### config.mk
export PLATFORM = ihp-sg13g2
export DESIGN_NAME = uart_rx_fsm
export DESIGN_NICKNAME = d
export VERILOG_FILES = /design/src/rtl/uart_rx_pkg.sv /design/src/rtl/rx_sample_counter.sv /design/src/rtl/uart_rx_fsm.sv
export SDC_FILE = /design/constraint.sdc
export NUM_CORES = 1
export LEC_CHECK = 0
export BUFFER_PORTS_ARGS = -buffer_cell sg13g2_buf_4
export CAP_MARGIN = 25
export CORE_AREA = 20 20 86 114
export DETAILED_ROUTE_END_ITERATION = 8
export DIE_AREA = 0 0 106 134
export PLACE_DENSITY = 0.76
export SETUP_SLACK_MARGIN = 0.02
export SYNTH_ARGS = -nofsm -noshare
export SYNTH_HDL_FRONTEND = slang
export SYNTH_SLANG_ARGS = --single-unit
export TNS_END_PERCENT = 50
### constraint.sdc
create_clock -name i_clk -period 1.5 [get_ports i_clk]
set_input_delay 0.15 -clock i_clk [delete_from_list [all_inputs] [get_ports i_clk]]
set_output_delay 0.15 -clock i_clk [all_outputs]
set_load 0.01 [all_outputs]
### src/rtl/uart_rx_pkg.sv
// Shared definitions for the UART receive path: frame state codes (also decoded
// by the parity checker), data-length encodings and the default oversample rate.
package uart_rx_pkg;

    localparam int OVERSAMPLE_DEF = 16;

    localparam logic [1:0] DBITS_5 = 2'b00;
    localparam logic [1:0] DBITS_6 = 2'b01;
    localparam logic [1:0] DBITS_7 = 2'b10;
    localparam logic [1:0] DBITS_8 = 2'b11;

    typedef enum logic [2:0] {
        IDLE     = 3'b000,
        START    = 3'b001,
        RECEIVER = 3'b010,
        PARITY   = 3'b011,
        STOP_I   = 3'b100,
        STOP_II  = 3'b101
    } rx_state_e;

    typedef struct packed {
        logic [1:0] data_bits;
        logic       stop_bits;
        logic       parity_en;
    } rx_cfg_t;

    function automatic int data_len(input logic [1:0] bits);
        case (bits)
            DBITS_5: return 5;
            DBITS_6: return 6;
            DBITS_7: return 7;
            DBITS_8: return 8;
            default: return 8;
        endcase
    endfunction

endpackage

### src/rtl/rx_sample_counter.sv
// Oversample tick counter: counts enabled ticks, wraps after OVERSAMPLE-1 and
// flags the full (mid-bit) point. Shared with the transmit side.
module rx_sample_counter #(
    parameter int OVERSAMPLE = 16,
    parameter int CW         = $clog2(OVERSAMPLE)
) (
    input  logic          i_clk,
    input  logic          i_rst_n,
    input  logic          i_clear,
    input  logic          i_enable,
    output logic [CW-1:0] o_count,
    output logic          o_count_full
);

    assign o_count_full = (o_count == CW'(OVERSAMPLE - 1));

    always_ff @(posedge i_clk or negedge i_rst_n) begin
        if (!i_rst_n) begin
            o_count <= '0;
        end else if (i_clear) begin
            o_count <= '0;
        end else if (i_enable) begin
            o_count <= o_count_full ? '0 : o_count + 1'b1;
        end
    end

endmodule

### src/rtl/uart_rx_fsm.sv
// UART receive frame controller: validates the start bit at its midpoint, then
// samples data, optional parity and stop bits once per bit at the mid-bit strobe.
module uart_rx_fsm
    import uart_rx_pkg::*;
#(
    parameter int OVERSAMPLE = OVERSAMPLE_DEF,
    parameter int DATA_W     = 8
) (
    input  logic              i_clk,
    input  logic              i_rst_n,
    input  logic              i_baud,
    input  logic              i_rx_in,
    input  logic [1:0]        i_data_bits,
    input  logic              i_stop_bits,
    input  logic              i_parity_en,
    output logic [2:0]        o_p_state,
    output logic              o_count_full,
    output logic [DATA_W-1:0] o_rx_data,
    output logic              o_rx_valid,
    output logic              o_frame_err,
    output logic              o_busy
);

    localparam int CW = $clog2(OVERSAMPLE);
    localparam int BW = $clog2(DATA_W);

    rx_state_e         state;
    rx_cfg_t           cfg;
    logic [BW-1:0]     bit_cnt;
    logic [DATA_W-1:0] data_reg;
    logic              err_reg;
    logic [CW-1:0]     tick_cnt;
    logic              count_full;
    logic              mid_start;
    logic              tick_clear;
    logic              strobe;
    logic [BW-1:0]     last_idx;

    // The counter is parked at zero in IDLE so the start-bit half-period is
    // measured from the detecting tick, and restarts when the start bit is judged.
    assign mid_start  = i_baud && (tick_cnt == CW'(OVERSAMPLE / 2 - 1));
    assign tick_clear = (state == IDLE) || ((state == START) && mid_start);
    assign strobe     = i_baud && count_full;
    assign last_idx   = BW'(data_len(cfg.data_bits) - 1);

    rx_sample_counter #(
        .OVERSAMPLE (OVERSAMPLE),
        .CW         (CW)
    ) u_tick_counter (
        .i_clk        (i_clk),
        .i_rst_n      (i_rst_n),
        .i_clear      (tick_clear),
        .i_enable     (i_baud),
        .o_count      (tick_cnt),
        .o_count_full (count_full)
    );

    assign o_p_state    = state;
    assign o_count_full = count_full;
    assign o_busy       = (state != IDLE);

    always_ff @(posedge i_clk or negedge i_rst_n) begin
        if (!i_rst_n) begin
            state       <= IDLE;
            cfg         <= '0;
            bit_cnt     <= '0;
            data_reg    <= '0;
            err_reg     <= 1'b0;
            o_rx_data   <= '0;
            o_rx_valid  <= 1'b0;
            o_frame_err <= 1'b0;
        end else begin
            o_rx_valid <= 1'b0;
            case (state)
                IDLE: begin
                    cfg <= '{data_bits: i_data_bits, stop_bits: i_stop_bits, parity_en: i_parity_en};
                    if (i_baud && !i_rx_in) state <= START;
                end
                START: begin
                    if (mid_start) begin
                        if (!i_rx_in) begin
                            state    <= RECEIVER;
                            bit_cnt  <= '0;
                            data_reg <= '0;
                        end else begin
                            state <= IDLE;
                        end
                    end
                end
                RECEIVER: begin
                    if (strobe) begin
                        data_reg[bit_cnt] <= i_rx_in;
                        bit_cnt           <= bit_cnt + 1'b1;
                        if (bit_cnt == last_idx) state <= cfg.parity_en ? PARITY : STOP_I;
                    end
                end
                PARITY: begin
                    if (strobe) state <= STOP_I;
                end
                // Frames finish at mid-stop-bit so a back-to-back start edge is never missed.
                STOP_I: begin
                    if (strobe) begin
                        if (cfg.stop_bits) begin
                            err_reg <= ~i_rx_in;
                            state   <= STOP_II;
                        end else begin
                            state       <= IDLE;
                            o_rx_data   <= data_reg;
                            o_frame_err <= ~i_rx_in;
                            o_rx_valid  <= 1'b1;
                        end
                    end
                end
                STOP_II: begin
                    if (strobe) begin
                        state       <= IDLE;
                        o_rx_data   <= data_reg;
                        o_frame_err <= err_reg | ~i_rx_in;
                        o_rx_valid  <= 1'b1;
                    end
                end
                default: state <= IDLE;
            endcase
        end
    end

endmodule

# Word-level counts from Yosys, hierarchy flattened
# Index checks and enable logic that the tools add are counted.
# word_totals
word_cells,93
in_bits,8
regBits,33
# op_classes
n_eq_ne,20
order_cmp,2
reduce_logical,17
n_mux,38
bitwise_logic,2
n_addsub,3
# op_table
operator,count
$mux 8,6
$mux 3,12
$pmux 8 s2,2
$pmux 3 s6,1
$ne 2x2->1 const B,8
$mux 4,3
$pmux 3 s4,1
$bwmux 8,1
$reduce_and 4->1,2
$mux 1,7
$reduce_and 7->1,1
$eq 3x2->1 const B,2
$eq 3x3->1 const B,2
$pmux 3 s2,1
$reduce_bool 2->1,3
$logic_and 1x1->1,5
$add 4x1->4 const B,1
$eq 2x2->1 const B,2
$eq 4x3->1 const B,1
$eq 4x4->1 const B,1
$lt 3x4->1 const B,1
$pmux 1 s2,2
$add 3x1->3 const B,1
$demux 1 s3,1
15 further kinds,15

# Longest topological paths before layout
# Gate-level depths: netlist (run 1).
# depth
depth_word,7
depth_mapped,6

# Hierarchy
# From an unflattened synthesis (run 1), not the netlist that was laid out.
# unflattened
hier_cells,149
hier_area_um2,2957.5
# by_module_without_submodules
module,cells_per_inst,seq_area_each_um2,n_inst,area_per_inst_um2
uart_rx_fsm,133,1420.7,1,2632.7
rx_sample_counter,16,196.0,1,324.8

# Worst setup path after synthesis (run 1)
# Ideal clock, no wire load.
# synth_path
path_kind,flip-flop to flip-flop
from,register u_tick_counter.o_count[1]
to,register o_frame_err
setup_ns,0.118
n_path_buf,2
t_arrival_ns,0.913
synth_period_minus_slack_ns,1.032
slack_ns,0.468
path_stages_with_launch,7
path_cell_list,dfrbpq_1 -> and4_1 -> buf_8 -> nand2_2 -> or4_1 -> buf_4 -> mux2_1
# synth_via
elab_chain_len,4
# synth_lines
item,line,rtl
start: declaration,rx_sample_counter.sv:11,"output logic [CW-1:0] o_count,"
start signal: assignment,rx_sample_counter.sv:23,o_count <= o_count_full ? '0 : o_count + 1'b1;
$eq 4x4->1 *,rx_sample_counter.sv:15,assign o_count_full = (o_count == CW'(OVERSAMPLE - 1));
$logic_and 1x1->1 *,uart_rx_fsm.sv:43,assign strobe = i_baud && count_full;
$ne 2x2->1 (no source line),-,
$reduce_and 4->1 (no source line) *,-,
end signal: assignment,uart_rx_fsm.sv:109,o_frame_err <= ~i_rx_in;
end signal: assignment,uart_rx_fsm.sv:118,o_frame_err <= err_reg | ~i_rx_in;
end: declaration,uart_rx_fsm.sv:20,"output logic o_frame_err,"
# Mark *: on every way between the ends. The rest lies on a longest branch, timed or not.
# A chain may end at the register's enable or synchronous reset.

# Final worst setup path (run 1)
# layout_path
from,register u_tick_counter.o_count[1]
to,register data_reg[5]
# layout_via
elab_chain_len,4
# layout_lines
item,line,rtl
$eq 4x4->1 or $eq 4x3->1 (tied branches),"rx_sample_counter.sv:15, uart_rx_fsm.sv:41",
$logic_and 1x1->1 (on tied branches),"uart_rx_fsm.sv:43, uart_rx_fsm.sv:41",
$ne 2x2->1 (no source line),-,
$reduce_and 4->1 (no source line) *,-,
end signal: indexed assignment,uart_rx_fsm.sv:92,data_reg[bit_cnt] <= i_rx_in;
end: declaration,uart_rx_fsm.sv:30,logic [DATA_W-1:0] data_reg;
# Marked as above.

==> impl_metrics.json, run 1 <==
{
  "status": "finished, final reports clean",
  "rsz0062_at_grt": "no",
  "dr.pass1.iters": 4,
  "yosys_most_used_dff": "dfrbpq_1",
  "finalInstanceArea_um2": 3680,
  "wl_metal4_um": 338,
  "cts_setup_buffers": 0,
  "path_cells": "and4_1 > buf_1 > nand2_1 > buf_1 > a221oi_1 > o21ai_1",
  "drv_slew": 0,
  "max_cap_violations": 0,
  "clk_latency_ns": 0.23,
  "worst_slew_pin_slew_ns": 0.231,
  "root_buffer": "buf_4",
  "nNetsFinal": 232,
  "cts_sinks": 33,
  "drive_above_1_share_pct": 14.8,
  "skew_ns": 0.00479,
  "path_delay_family": "simple AND/OR/NAND/NOR gates",
  "crit_arrival_ns": 1.41,
  "period_share_pct": 87.3,
  "track_usage_pct": 6.03,
  "setup_viol": 0,
  "syn_area_per_cell_um2": 17.4,
  "hold_viol_final": 0,
  "ios": 23,
  "synth_fp_nets": 190,
  "row_count": 24,
  "dp_hpwl_um": 4390,
  "vias": 1523,
  "hold_start": "i_rx_in",
  "crit_slowest_cell": "dfrbpq_1",
  "yosys-top-cells-area": "dfrbpq_1 (51%), mux2_1 (7.5%), a221oi_1 (4.6%)",
  "hp-class": "input pin to register",
  "r2r-end": "data_reg[5]$_DFFE_PN0P_",
  "power.density_nw_per_um2": 732,
  "min_period_ns": 1.31,
  "syn_area_um2": 3160,
  "cts_tree": "done",
  "grt.overflow.total": 0,
  "r2r_start": "u_tick_counter.o_count[1]$_DFFE_PN0P_",
  "cts_hold_buf": 0,
  "yosys.area.top_type": "dfrbpq_1",
  "ctsLongestPathBuffers": 2,
  "drt_iter0_markers": 147,
  "via_per_inst": 6.65,
  "p_switching_uw": 723,
  "cts_made_buffers": 9,
  "final_util_pct": 61.7,
  "max_slew_margin_pct": 90.8,
  "clockPowerShare_pct": 16.8,
  "critical_path.max_fanout": 8,
  "grt_pass1_vias": 1432,
  "dpl-instance-area_um2": 3510,
  "cts.repair.resized": 0,
  "diodes": 0,
  "initial_core_util_pct": 53.0,
  "critical-path-max-stage-delay_ns": 0.23,
  "route.detailed.drc": 0,
  "crit_buf_inv": 2,
  "antenna_found_initial": 0,
  "worst-setup-path-type": "register to register",
  "synthDistinctLibCells": 30,
  "peakVddDrop_mv": 6.32,
  "area_growth_pct": 16.5,
  "min_to": "err_reg$_DFFE_PN0P_",
  "r2r_slack_ns": 0.19,
  "routed_wl_um": 5750,
  "wl_per_cell_um": 25.1,
  "cp-startpoint": "u_tick_counter.o_count[1]$_DFFE_PN0P_",
  "die_h_um": 134,
  "cts-htree-levels": 3,
  "tns_ns": 0,
  "p_leak_nw": 163,
  "ant_nets": 0,
  "seqPwrFrac_pct": 59.7,
  "yosys_warnings": 1,
  "r2r_cells": 6,
  "endpoint_kind": "register",
  "required_ns": 1.60,
  "netlist.area_leader.share_pct": 51.1,
  "start_kind": "register",
  "path_clk_slew_ns": 0.04,
  "ys_ff_latch": 33,
  "metal2Wirelength_um": 3180,
  "synthCells": 182,
  "nWellTaps": 0,
  "pwr-share-comb_pct": 23.6,
  "holdPathStages": 2,
  "gp_congestion": 0.495,
  "swShare_pct": 26.8,
  "p_int_mw": 1.97,
  "design.core.area_um2": 5970,
  "grt_max_degree": 9,
  "crit_path_frequent_cell": "buf_1",
  "max_freq_ghz": 0.763,
  "dieArea_um2": 14200,
  "synth_seq_area_share_pct": 51.1,
  "p_total_mw": 2.70,
  "fp.dieW_um": 106,
  "grt_pass1_wl_um": 9110,
  "fanout_violations": 0,
  "place.port_buffers": 22,
  "wl_metal3_um": 2220
}
[metrics by stage]
step | instances | hold slack [ns] | setup WS [ns]
3_5_place_dp | 213 | 0.285 | 0.216
2_1_floorplan | 182 | 0.247 | 0.468
5_1_grt | 229 | 0.0731 | 0.0992
3_3_place_gp | 213 | 0.277 | 0.293
4_1_cts | 229 | 0.0794 | 0.196
6_report | 229 | 0.0888 | 0.190
[placed cells by master, fill, tap and decap left out, drive strengths merged]
master   n
a21o     3
a21oi    1
a221oi  10
a22oi    3
and2     3
and4     2
buf     48
dfrbpq  33
inv     23
mux2    13
nand2   18
nand2b   4
nand3   11
nand4   11
nor2     9
nor2b    7
nor3     5
nor4     2
o21ai   13
or2      2
or3      1
or4      2
xnor2    3
xor2     2
[worst reg2reg max path: cells and delay by family (launching register included)]
family / cells / stage delay [ns]
AND/OR/NAND/NOR: 2 / 0.39
AO/OA/AOI/OAI: 2 / 0.23
flip-flops: 1 / 0.23
buffers and inverters: 2 / 0.34
[synth_stat cells (3+ instances only)]
library cell	count
and2_1	3
nand2_1	17
nand3_1	11
xnor2_1	3
inv_1	16
nand4_1	11
mux2_1	13
nor3_1	5
o21ai_1	13
buf_2	4
a22oi_1	3
dfrbpq_1	33
nor2b_1	7
a21o_1	3
nor2_1	8
a221oi_1	10
nand2b_1	4
[layout make-up]
cell class                 count  area [um^2]
clock buffer                   9          131
clock inverter                 7         38.1
fill                         316         2280
inverter                      16         87.1
multi-input combinational    125         1370
sequential                    33         1620
timing repair buffer          39          443
[routing by layer]
metal / GRT usage (%) / vias up / share of wire, %
Metal1: - / 769 / -
Metal2: 17.2 / 693 / 55
Metal3: 7.77 / 58 / 39
Metal4: 0.449 / 3 / 5.9
Metal5: 0 / - / 0.23
[worst max path at each step]
| stage | slack [ns] | cells past startpoint | end |
|---|---|---|---|
| 2_1_floorplan | 0.47 | 6 | o_frame_err$_DFFE_PN0P_ |
| 3_3_place_gp | 0.29 | 7 | data_reg[2]$_DFFE_PN0P_ |
| 3_5_place_dp | 0.22 | 7 | data_reg[2]$_DFFE_PN0P_ |
| 4_1_cts | 0.20 | 6 | o_busy |
| 5_1_grt | 0.1 | 6 | o_busy |
| 6_report | 0.19 | 6 | data_reg[5]$_DFFE_PN0P_ |
[cells by family after synthesis]
family / count (synthesis) / synth area share (%)
compound gates: 30 / 10.8
xor+xnor: 5 / 2.30
buf+inv: 24 / 5.57
flops: 33 / 51.1
mux: 13 / 7.46
simple gates: 77 / 22.7
[power groups by stage]
stage                     combinational (mW)  sequential [mW]  clock [mW]
after CTS                              0.629             1.61       0.468
after global placement                 0.604             1.62           0
final                                  0.636             1.61       0.452
after detailed placement               0.623             1.62           0
after global routing                   0.697             1.63       0.506
after floorplan                        0.473             1.57           0
Power figures use the tool's default switching activity.
==> run 2, diff against run 1 <==
Settings changed: BUFFER_PORTS_ARGS -buffer_cell sg13g2_buf_4 to unset, DONT_BUFFER_PORTS set to 1, GPL_TIMING_DRIVEN set to 0, PLACE_DENSITY 0.76 to 0.71.
==> impl_metrics.json, run 2 (synthesis results as in run 1) <==
{
  "fin_cells": 210,
  "r2r_cells": 8,
  "grt.overflow.total": 0,
  "period_share_pct": 95.7,
  "grt_pass1_vias": 1333,
  "pwr-share-comb_pct": 23.7,
  "place_inst": 194,
  "tns_ns": 0,
  "dr.pass1.iters": 4,
  "rsz0062_at_grt": "yes",
  "gp_congestion": 0.492,
  "initial_core_util_pct": 53.0,
  "drv_slew": 0,
  "dpl_worst_slack_ns": 0.0260,
  "cts_setup_buffers": 0,
  "clk_latency_ns": 0.22,
  "row_count": 24,
  "area_growth_pct": 8.38,
  "setup_viol": 0,
  "design.core.area_um2": 5970,
  "ctsLongestPathBuffers": 2,
  "antenna_found_initial": 0,
  "diodes": 0,
  "finalInstanceArea_um2": 3430,
  "required_ns": 1.60,
  "layout_common_cells": "dfrbpq_1 (33), inv_1 (23), nand2_1 (15)",
  "nNetsFinal": 213,
  "critical-path-max-stage-delay_ns": 0.23,
  "grt_pass1_wl_um": 8440,
  "min_period_ns": 1.44,
  "track_usage_pct": 5.55,
  "p_int_mw": 1.96,
  "hold_viol_final": 0,
  "status": "finished, final reports clean",
  "crit_slowest_cell": "dfrbpq_1",
  "route.detailed.drc": 0,
  "ios": 23,
  "drt_iter0_markers": 135,
  "via_per_inst": 6.80,
  "max_cap_violations": 0,
  "critical_path.max_fanout": 8,
  "fanout_violations": 0,
  "path_cells": "and4_1 > buf_8 > buf_1 > nand2_2 > or4_1 > buf_4 > buf_2 > mux2_1",
  "max_slew_margin_pct": 89.6,
  "crit_arrival_ns": 1.54,
  "drive_above_1_share_pct": 10.0,
  "skew_ns": 0.00463,
  "start_kind": "register",
  "routed_wl_um": 5300,
  "cts-htree-levels": 3,
  "worst_slew_pin_slew_ns": 0.260,
  "ant_nets": 0,
  "max_freq_ghz": 0.697,
  "wl_per_cell_um": 25.2,
  "dp_hpwl_um": 3970,
  "power.density_nw_per_um2": 779,
  "cts_hold_buf": 0,
  "cts_tree": "done",
  "p_leak_nw": 175,
  "vias": 1428,
  "worst-setup-path-type": "register to register",
  "nWellTaps": 0,
  "swShare_pct": 26.4,
  "seqPwrFrac_pct": 59.5,
  "dpl-instance-area_um2": 3250,
  "finalWorstSetupSlack_ns": 0.0644,
  "hp-class": "input pin to async pin",
  "die_h_um": 134,
  "fp.dieW_um": 106,
  "dieArea_um2": 14200,
  "path_clk_slew_ns": 0.04,
  "grt_max_degree": 34,
  "mostFrequentLayoutCell": "dfrbpq_1",
  "p_total_mw": 2.67,
  "p_switching_uw": 706,
  "cts_sinks": 33,
  "peakVddDrop_mv": 4.64,
  "clockPowerShare_pct": 16.9,
  "cts_made_buffers": 9,
  "root_buffer": "buf_4",
  "num-fill-cells": 316,
  "endpoint_kind": "register",
  "place.port_buffers": 0
}
## run 2: routing by layer
metal   up-vias  routed length [um]  global-route usage, %
Metal1      727                   -                      -
Metal2      652                2790                   14.9
Metal3       49                2220                   8.08
Metal4        0                 293                  0.104
Metal5        -                   0                      0
## run 2: layout make-up
class                      instances  area [um^2]  area share (%)
buffer                             8         88.9            2.60
clock buffer                       9          131            3.81
clock inverter                     7         38.1            1.11
inverter                          16         87.1            2.54
multi-input combinational        125         1380            40.1
sequential                        33         1620            47.2
timing repair buffer              12         88.9            2.60
## run 2: timing repair
item,CTS,global route
setup endpoints to repair,7,9
resized for setup,1,2
cloned,0,0
## run 2: path summary, 6_finish.rpt
check	to	from	slack, ns
max in group asynchronous	data_reg[0]$_DFFE_PN0P_	i_rst_n	1.45
setup / recovery	o_rx_data[1]$_DFFE_PN0P_	u_tick_counter.o_count[1]$_DFFE_PN0P_	0.06
setup reg to reg	o_rx_data[1]$_DFFE_PN0P_	u_tick_counter.o_count[1]$_DFFE_PN0P_	0.06
hold / removal	u_tick_counter.o_count[3]$_DFFE_PN0P_	i_rst_n	0.02
hold reg to reg	data_reg[5]$_DFFE_PN0P_	data_reg[5]$_DFFE_PN0P_	0.30
min in group i_clk	u_tick_counter.o_count[0]$_DFFE_PN0P_	i_baud	0.04
## run 2: power by group through the flow
stage / Clock [mW] / Combinational (mW) / Sequential, mW
after floorplan: 0 / 0.473 / 1.57
after global placement: 0 / 0.567 / 1.59
after detailed placement: 0 / 0.617 / 1.60
after CTS: 0.468 / 0.623 / 1.59
after global routing: 0.509 / 0.699 / 1.61
final: 0.450 / 0.632 / 1.59
## run 2: per-stage QoR
stage | utilization [%] | hold WS (ns)
floorplan | - | 0.247
global placement | 53.0 | 0.261
detailed placement | 54.4 | 0.260
CTS | 57.3 | 0.0225
global route | 57.4 | 0.00696
finish | 57.4 | 0.0235
## run 2: critical path, delay by kind of cell, from the launching register on
family        cells  cell delay [ns]
flops             1             0.23
simple gates      3             0.46
buf+inv           4             0.47
mux               1             0.15
==> run 3, diff against run 2 <==
Settings changed: CORE_AREA 20 20 86 114 to 20 20 95 98, DIE_AREA 0 0 106 134 to 0 0 115 118, PLACE_DENSITY 0.71 to 0.72, SYNTH_HIERARCHICAL set to 1.
==> impl_metrics.json, run 3 <==
{
  "status": "finished, final reports clean",
  "hp-class": "input pin to async pin",
  "max_cap_violations": 0,
  "period_share_pct": 91.7,
  "crit_slowest_cell": "and4_2",
  "dieArea_um2": 13600,
  "synth_fp_nets": 157,
  "place_inst": 155,
  "track_usage_pct": 5.13,
  "synthDistinctLibCells": 29,
  "synth_seq_area_share_pct": 54.7,
  "worst_slew_pin_slew_ns": 0.277,
  "row_count": 19,
  "cp-startpoint": "u_tick_counter/o_count[3]$_DFFE_PN0P_",
  "netlist.area_leader.share_pct": 54.7,
  "rsz0062_at_grt": "no",
  "p_leak_nw": 154,
  "p_total_mw": 2.28,
  "cts-htree-levels": 3,
  "clockPowerShare_pct": 19.4,
  "root_buffer": "buf_4",
  "metal4_usage_pct": 0,
  "hold_viol_final": 0,
  "mostFrequentLayoutCell": "dfrbpq_1",
  "peakVddDrop_mv": 4.61,
  "p_switching_uw": 471,
  "grt_pass1_wl_um": 7450,
  "yosys_warnings": 4,
  "start_kind": "register",
  "layout_common_cells": "dfrbpq_1 (31), mux2_1 (18), inv_1 (13)",
  "finalWorstSetupSlack_ns": 0.124,
  "syn_area_um2": 2960,
  "path_clk_slew_ns": 0.04,
  "cp-endpoint": "o_rx_data[0]$_DFFE_PN0P_",
  "fin_cells": 172,
  "nNetsFinal": 175,
  "routed_wl_um": 4600,
  "dr.pass1.iters": 4,
  "worst-setup-path-type": "register to register",
  "metal2Wirelength_um": 2540,
  "syn_area_per_cell_um2": 19.8,
  "required_ns": 1.60,
  "power.density_nw_per_um2": 715,
  "ios": 23,
  "drt_iter0_markers": 80,
  "path_cells": "and4_2 > and2_2 > nand2_1 > nor2_1 > buf_2 > buf_2 > mux2_1",
  "antenna_found_initial": 0,
  "wl_per_cell_um": 26.7,
  "swShare_pct": 20.7,
  "drv_slew": 0,
  "crit_arrival_ns": 1.48,
  "wl_metal4_um": 35,
  "num-fill-cells": 260,
  "cts_tree": "done",
  "ctsLongestPathBuffers": 2,
  "yosys-top-cells-area": "dfrbpq_1 (55%), mux2_1 (11%), o21ai_1 (3.1%)",
  "critical-path-max-stage-delay_ns": 0.25,
  "yosysMostFrequentCell": "dfrbpq_1",
  "ant_nets": 0,
  "nWellTaps": 0,
  "cts_sinks": 33,
  "r2r_start": "u_tick_counter/o_count[3]$_DFFE_PN0P_",
  "initial_core_util_pct": 55.3,
  "design.core.area_um2": 5340,
  "seqPwrFrac_pct": 64.3,
  "vias": 1065,
  "r2r_slack_ns": 0.12,
  "fp.dieW_um": 115,
  "drive_above_1_share_pct": 19.8,
  "route.detailed.drc": 0,
  "dpl_worst_slack_ns": -0.0492,
  "grt_pass1_vias": 1109,
  "grt.overflow.total": 0,
  "diodes": 0,
  "max_slew_margin_pct": 88.9,
  "setup_viol": 0,
  "place.port_buffers": 0,
  "r2r_cells": 7,
  "critical_path.max_fanout": 8,
  "p_int_mw": 1.81,
  "fanout_violations": 0,
  "wl_metal3_um": 2020,
  "crit_path_frequent_cell": "buf_2",
  "holdWs_ns": 0.0292,
  "yosys_most_used_dff": "dfrbpq_1",
  "dp_hpwl_um": 3440,
  "grt_use_metal3_pct": 7.93,
  "yosys.area.top_type": "dfrbpq_1",
  "cp.depth": 7,
  "clk_latency_ns": 0.22,
  "max_freq_ghz": 0.727,
  "skew_ns": 0.00539,
  "synth_common_cells": "dfrbpq_1 (33), mux2_1 (18), nor2_1 (11), o21ai_1 (10), nand2_1 (8)",
  "via_per_inst": 6.19,
  "area_growth_pct": 7.85,
  "path_delay_family": "simple AND/OR/NAND/NOR gates",
  "die_h_um": 118,
  "min_period_ns": 1.38,
  "ys_ff_latch": 33,
  "cts_made_buffers": 9,
  "pwr-share-comb_pct": 16.3,
  "metal2_usage_pct": 13.1,
  "endpoint_kind": "register",
  "grt_max_degree": 34,
  "crit_buf_inv": 2,
  "synthCells": 149,
  "top_usage_layer": "Metal2",
  "r2r-end": "o_rx_data[0]$_DFFE_PN0P_",
  "gp_congestion": 0.486
}
[run 3: metrics by stage]
stage	setup TNS, ns	instance area, um^2	utilization, %
2_1_floorplan	0	2960	-
5_1_grt	0	3190	59.7
3_3_place_gp	0	2960	55.3
3_5_place_dp	-0.356	3000	56.2
4_1_cts	0	3170	59.4
6_report	0	3190	59.7
[run 3: timing repair]
action                                  in CTS  in global routing
hold buffers                                 0                  0
setup buffers                                0                  1
resized for setup                            2                  5
endpoints found under the setup margin      14                 14
pin swaps                                    0                  2
hold endpoints to repair                     0                  0
[run 3: power groups by stage]
stage | Sequential [mW] | Clock, mW | Combinational [mW]
after detailed placement | 1.48 | 0 | 0.368
after CTS | 1.46 | 0.454 | 0.371
after floorplan | 1.45 | 0 | 0.309
final | 1.47 | 0.442 | 0.372
after global placement | 1.47 | 0 | 0.346
after global routing | 1.48 | 0.494 | 0.410
[run 3: layout make-up]
cell class / count / area (um^2) / share of cell area (%)
timing repair buffer: 7 / 54.4 / 1.71
clock inverter: 7 / 38.1 / 1.19
multi-input combinational: 103 / 1210 / 37.8
clock buffer: 9 / 131 / 4.10
buffer: 6 / 99.8 / 3.13
inverter: 7 / 39.9 / 1.25
sequential: 33 / 1620 / 50.8
[run 3: how the worst min path moves through the flow]
stage | endpoint | from | depth (start not counted)
floorplan | bit_cnt[0]$_DFFE_PN0P_ | i_rst_n | 0
global placement | cfg[1]$_DFFE_PN0P_ | i_stop_bits | 2
detailed placement | cfg[1]$_DFFE_PN0P_ | i_stop_bits | 2
CTS | cfg[1]$_DFFE_PN0P_ | i_stop_bits | 2
global route | err_reg$_DFFE_PN0P_ | i_rst_n | 0
finish | u_tick_counter/o_count[0]$_DFFE_PN0P_ | i_rst_n | 0
[run 3: cells by family (layout without fill, tap and decap cells)]
kind of cell,after synthesis,in the layout,synth area share (%)
xor+xnor,6,6,2.94
mux,18,18,11.0
flops,33,33,54.7
buf+inv,13,36,4.66
simple gates,60,60,20.4
compound gates,19,19,6.26
[run 3: per-layer routing]
layer,up-vias,share of wire (%)
Metal3,8,44
Metal4,0,0.76
Metal1,579,-
Metal2,478,55
Metal5,-,0
[run 3: worst reg2reg max path, delay by kind of cell (launching register included)]
family / cells / stage delay, ns
AND/OR/NAND/NOR: 4 / 0.59
flip-flops: 1 / 0.22
buffers and inverters: 2 / 0.26
multiplexers: 1 / 0.19
